`config.mk`:
```
export PLATFORM = ihp-sg13g2
export DESIGN_NAME = fetch_stage
export DESIGN_NICKNAME = d
export VERILOG_FILES = /design/src/rtl/fetch_pkg.sv /design/src/rtl/fetch_buf.sv /design/src/rtl/fetch_stage.sv
export SDC_FILE = /design/constraint.sdc
export NUM_CORES = 1
export LEC_CHECK = 0
export BUFFER_PORTS_ARGS = -buffer_cell sg13g2_buf_2
export CAP_MARGIN = 20
export CORE_MARGIN = 30
export CORE_UTILIZATION = 61
export CTS_BUF_LIST = sg13g2_buf_2 sg13g2_buf_4 sg13g2_buf_8
export DETAILED_ROUTE_END_ITERATION = 8
export GPL_TIMING_DRIVEN = 0
export PLACE_DENSITY = 0.89
export SKIP_LAST_GASP = 1
export SYNTH_ARGS = -nofsm -noshare
export SYNTH_HDL_FRONTEND = slang
export SYNTH_SLANG_ARGS = --single-unit
```
`constraint.sdc`:
```
create_clock -name clk -period 3.9 [get_ports clk]
set_clock_uncertainty 0.15 [all_clocks]
set_input_delay 0 -clock clk [delete_from_list [all_inputs] [get_ports clk]]
set_output_delay 0 -clock clk [all_outputs]
set_load 0.005 [all_outputs]
```
`src/rtl/fetch_pkg.sv`:
```
// fetch_pkg: shared constants, hazard bit indices and state encoding for the fetch stage
package fetch_pkg;
  localparam logic [31:0] NOP = 32'h0000_0013;
  localparam logic [31:0] RESET_PC_DEF = 32'h8000_0000;
  localparam int PIPE_ID = 3;
  localparam int PIPE_EX = 2;
  localparam int PIPE_MEM = 1;
  typedef enum logic [1:0] {FETCH, WAIT, KILL} state_t;
endpackage

```
`src/rtl/fetch_buf.sv`:
```
// fetch_buf: one-entry skid buffer holding a fetched {pc, inst} the ID register could not take
module fetch_buf
  import fetch_pkg::*;
(
  input  logic        clk,
  input  logic        rst,
  input  logic        load,
  input  logic        drain,
  input  logic        clear,
  input  logic [31:0] load_pc,
  input  logic [31:0] load_inst,
  output logic        valid,
  output logic [31:0] pc,
  output logic [31:0] inst
);
  always_ff @(posedge clk) begin
    if (rst || clear) begin
      valid <= 1'b0;
      pc <= '0;
      inst <= NOP;
    end else if (load) begin
      valid <= 1'b1;
      pc <= load_pc;
      inst <= load_inst;
    end else if (drain) begin
      valid <= 1'b0;
    end
  end
endmodule

```
`src/rtl/fetch_stage.sv`:
```
// fetch_stage: instruction fetch with one outstanding imem request, redirect/trap kill, skid buffer and IF/ID register
module fetch_stage
  import fetch_pkg::*;
#(
  parameter logic [31:0] RESET_PC = RESET_PC_DEF
) (
  input  logic        clk,
  input  logic        rst,
  input  logic        pc_pause,
  input  logic [3:0]  pipe_pause,
  input  logic [3:0]  pipe_bubble,
  input  logic        redirect_valid,
  input  logic [31:0] redirect_pc,
  input  logic        trap_valid,
  input  logic [31:0] trap_pc,
  output logic        imem_req,
  output logic [31:0] imem_addr,
  input  logic        imem_gnt,
  input  logic        imem_rvalid,
  input  logic [31:0] imem_rdata,
  output logic        id_valid,
  output logic [31:0] id_pc,
  output logic [31:0] id_inst
);
  state_t state;
  logic [31:0] pc, req_pc, tgt, buf_pc, buf_inst;
  logic buf_valid, redir, fire, resp, done, stall_id, unused;
  always_comb begin
    redir = trap_valid || redirect_valid;
    tgt = trap_valid ? trap_pc : redirect_pc;
    imem_req = !rst && state == FETCH && !pc_pause && !buf_valid;
    imem_addr = pc;
    fire = imem_req && imem_gnt;
    resp = state == WAIT && imem_rvalid;
    done = state != FETCH && imem_rvalid;
    stall_id = pipe_bubble[PIPE_ID] || pipe_pause[PIPE_ID];
  end
  assign unused = ^{pipe_pause[2:0], pipe_bubble[2:0]};
  fetch_buf u_buf (
    .clk(clk),
    .rst(rst),
    .load(resp && !redir && stall_id),
    .drain(buf_valid && !redir && !stall_id),
    .clear(redir),
    .load_pc(req_pc),
    .load_inst(imem_rdata),
    .valid(buf_valid),
    .pc(buf_pc),
    .inst(buf_inst)
  );
  always_ff @(posedge clk) begin
    if (rst) begin
      state <= FETCH;
      pc <= RESET_PC;
      req_pc <= '0;
      id_valid <= 1'b0;
      id_pc <= '0;
      id_inst <= NOP;
    end else begin
      state <= fire ? (redir ? KILL : WAIT) : done ? FETCH : (redir && state == WAIT) ? KILL : state;
      pc <= redir ? {tgt[31:2], 2'b00} : fire ? pc + 32'd4 : pc;
      if (fire) req_pc <= pc;
      if (redir || pipe_bubble[PIPE_ID]) begin
        id_valid <= 1'b0;
        id_inst <= NOP;
      end else if (!pipe_pause[PIPE_ID]) begin
        id_valid <= buf_valid || resp;
        id_pc <= buf_valid ? buf_pc : resp ? req_pc : id_pc;
        id_inst <= buf_valid ? buf_inst : resp ? imem_rdata : NOP;
      end
    end
  end
endmodule

```
==> metrics.md <==
| Metric | Value |
|---|---|
| Cell Pwr Density | `187 mW/mm^2` |
| Worst-path clk slew | `0.03 ns` |
| Max_cap viols | `0` |
| Setup repair bufs after CTS | `0` |
| Post-synthesis cell type count | `33` |
| Post-DRT Antenna Nets | `0` |
| Finish-stage setup viols | `0` |
| Critical Path AT | `2.44 ns` |
| # resized after CTS | `0` |
| Vias in the first global route | `10.1k` |
| Post-layout net count | `1842` |
| DR WL/cell | `29.3 um` |
| Initial DRC Count | `923` |
| Max VDD drop | `3.45 mV` |
| Synth top area cells | `dfrbpq_1, nand2_1, a21oi_1` |
| First-pass GRT wire length | `75600 um` |
| WP data required | `3.94 ns` |
| Gate power share | `6.8%` |
| CTS Buf Count | `49` |
| Final Cycle Share | `61.5%` |
| Total Power Consumption | `0.00445 W` |
| Reg power frac | `59.8%` |
| Fmax | `417 MHz` |
| Ports | `209` |
| Antenna violations before repair | `0` |
| CTS tree | `done` |
| Tot GR Track Use | `12.8%` |
| Most common cell in the netlist | `nand2_1` |
| PortBufs | `191` |
| Remaining Overflow, GRT | `0` |
| Die Ht | `228 um` |
| Average size of a mapped cell | `15.4 sq um` |
| Ratio of cells with drive above 1 in the final layout | `15.2%` |
| Clock latency on the worst-skew pair | `0.32 ns` |
| Root Buffer | `buf_8` |
| Worst slew pin tran | `0.342 ns` |
| Internal power | `0.00371 W` |
| Metal4 wire length | `4450 um` |
| Largest net degree at the start of global routing | `17` |
| CTS Sinks | `188` |
| Switching share of power | `16.7%` |
| RSZ-0062 raised after global routing | `no` |
| Cell count of the worst hold path | `7` |
| Violated checks | `fanout limit` |
| Via density per instance | `5.97` |
| Hold-fix buffers, CTS | `105` |
| Max-fanout violation count | `1` |
| Layout area overhead | `38.3%` |
| Top post-synthesis cells by count | `nand2_1, dfrbpq_1, a21oi_1` |
| Mapped Cells | `1114` |
| Well Taps | `0` |
| Yosys top cell area share | `53.6%` |
| Synth warn | `1` |
| Antenna diodes | `0` |
| Worst setup SP type | `flip-flop` |
| Setup TNS Final | `0 ns` |
| Chip width | `228 um` |
| Ys flop type | `dfrbpq_1` |
| Routed wire length | `50700 um` |
| Synth Cell Area | `0.0172 sq mm` |
| Routed wl Metal3 | `21100 um` |
| Status | `finished with violations` |
| Reg2Reg Depth | `12` |
| Area leader, netlist | `dfrbpq_1` |
| Initial Util | `61.7%` |
| Worst hold path class | `in -> reg` |
| Final slew viol count | `0` |
| Metal2 WL | `25000 um` |
| DRC viols | `0` |
| Max transition margin | `86.4%` |
| Critical Path Fanout Max | `8` |
| Total core area | `0.0279 sq mm` |
| DP Wirelength | `35000 um` |
| Leakage power figure | `449 nW` |
| Clock Power Share | `33.4%` |
| Crit end category | `flip-flop` |
| Htree depth | `5` |
| NetSw | `0.000746 W` |
| Via Count | `10.3k` |
| Drt first pass iters | `5` |
| Clock Path Buffers | `3` |
| CP Class | `reg -> reg` |
| RD Place Congestion | `0.610` |
| #FFs+latches synth | `188` |
| Final core occ | `85.3%` |
| Die area | `0.0519 sq mm` |
| Sequential element share of the synthesized area | `53.6%` |
| Hold Fails Final Rpt | `0` |
| Row count | `44` |
| Final worst path period need | `2.40 ns` |
metal layers:
metal   GRT usage (%)  vias up  share of wire (%)
Metal5              0        -               0.30
Metal4           1.25       16                8.8
Metal3           18.8      633                 42
Metal2           32.9     4787                 49
Metal1              -     4902                  -
layout make-up:
cell class	instances	area (sq um)
Fill cell	914	4100
Tie cell	192	1390
Clock buffer	49	1160
Buffer	99	786
Clock inverter	4	21.8
Inverter	16	87.1
Multi-Input combinational cell	809	7080
Sequential cell	188	9210
Timing Repair Buffer	376	4030
worst max-delay path: stages, from the launching register on:
cell and delay (ns):
dfrbpq_1 0.19, buf_8 0.08, buf_1 0.15, nor4_2 0.25, and2_1 0.14, buf_2 0.10, buf_4 0.11, buf_1 0.19
nand2_1 0.13, xnor2_1 0.13, o21ai_1 0.15, a21oi_1 0.11, dlygate4sd3_1 0.41
layout by cell type, fill, tap and decap left out, drive strengths merged:
master and count:
a21oi 184, a221oi 2, a22oi 38, and2 7
and3 3, and4 3, buf 419, dfrbpq 188
dlygate4sd3 105, inv 20, nand2 265, nand2b 48
nand3 13, nand3b 1, nand4 11, nor2 73
nor2b 41, nor3 16, nor4 5, o21ai 66
or2 3, or3 1, or4 1, tiehi 188
tielo 4, xnor2 24, xor2 4
kinds of logic after synthesis:
logic type / after synthesis / share of synthesized area, %
simple gates: 491 / 23.1
compound gates: 290 / 15.8
flops: 188 / 53.6
buf+inv: 115 / 5.08
xor+xnor: 28 / 2.37
other cells: 2 / 0.0845
power by group through the flow:
stage | clock (W) | sequential [W] | combinational [W]
3_3_place_gp | 0 | 0.00268 | 0.000196
3_5_place_dp | 0 | 0.00268 | 0.000211
2_1_floorplan | 0 | 0.00268 | 0.000110
5_1_grt | 0.00156 | 0.00266 | 0.000327
4_1_cts | 0.00148 | 0.00266 | 0.000282
6_report | 0.00149 | 0.00266 | 0.000305
sequential cells by signal (all words and copies together), names as in the netlist:
register and cells:
id_inst 32, u_buf.inst 32, req_pc 30, id_pc 30, u_buf.pc 30, state 2
imem_addr 30, id_valid 1, u_buf.valid 1
stage by stage:
step / cell area [sq um] / hold slack (ns) / instances / worst slack [ns]
after floorplan: 18600 / -0.0518 / 1304 / 2.48
after global placement: 20300 / 0.0284 / 1495 / 2.11
after detailed placement: 20900 / 0.0303 / 1573 / 1.99
after CTS: 23700 / 0.0451 / 1731 / 1.60
after global routing: 23800 / 0.0504 / 1733 / 1.40
final: 23800 / 0.0797 / 1733 / 1.50
final timing paths:
kind / from / to / slack (ns)
max: u_buf.valid$_SDFFE_PP0P_ / imem_addr[8]$_SDFFE_PP0P_ / 1.50
min: pc_pause / req_pc[2]$_SDFFE_PP0P_ / 0.08
max reg2reg: u_buf.valid$_SDFFE_PP0P_ / imem_addr[8]$_SDFFE_PP0P_ / 1.50
min reg2reg: u_buf.pc[10]$_SDFFE_PP0P_ / u_buf.pc[10]$_SDFFE_PP0P_ / 0.15
Power figures use the tool's default switching activity.
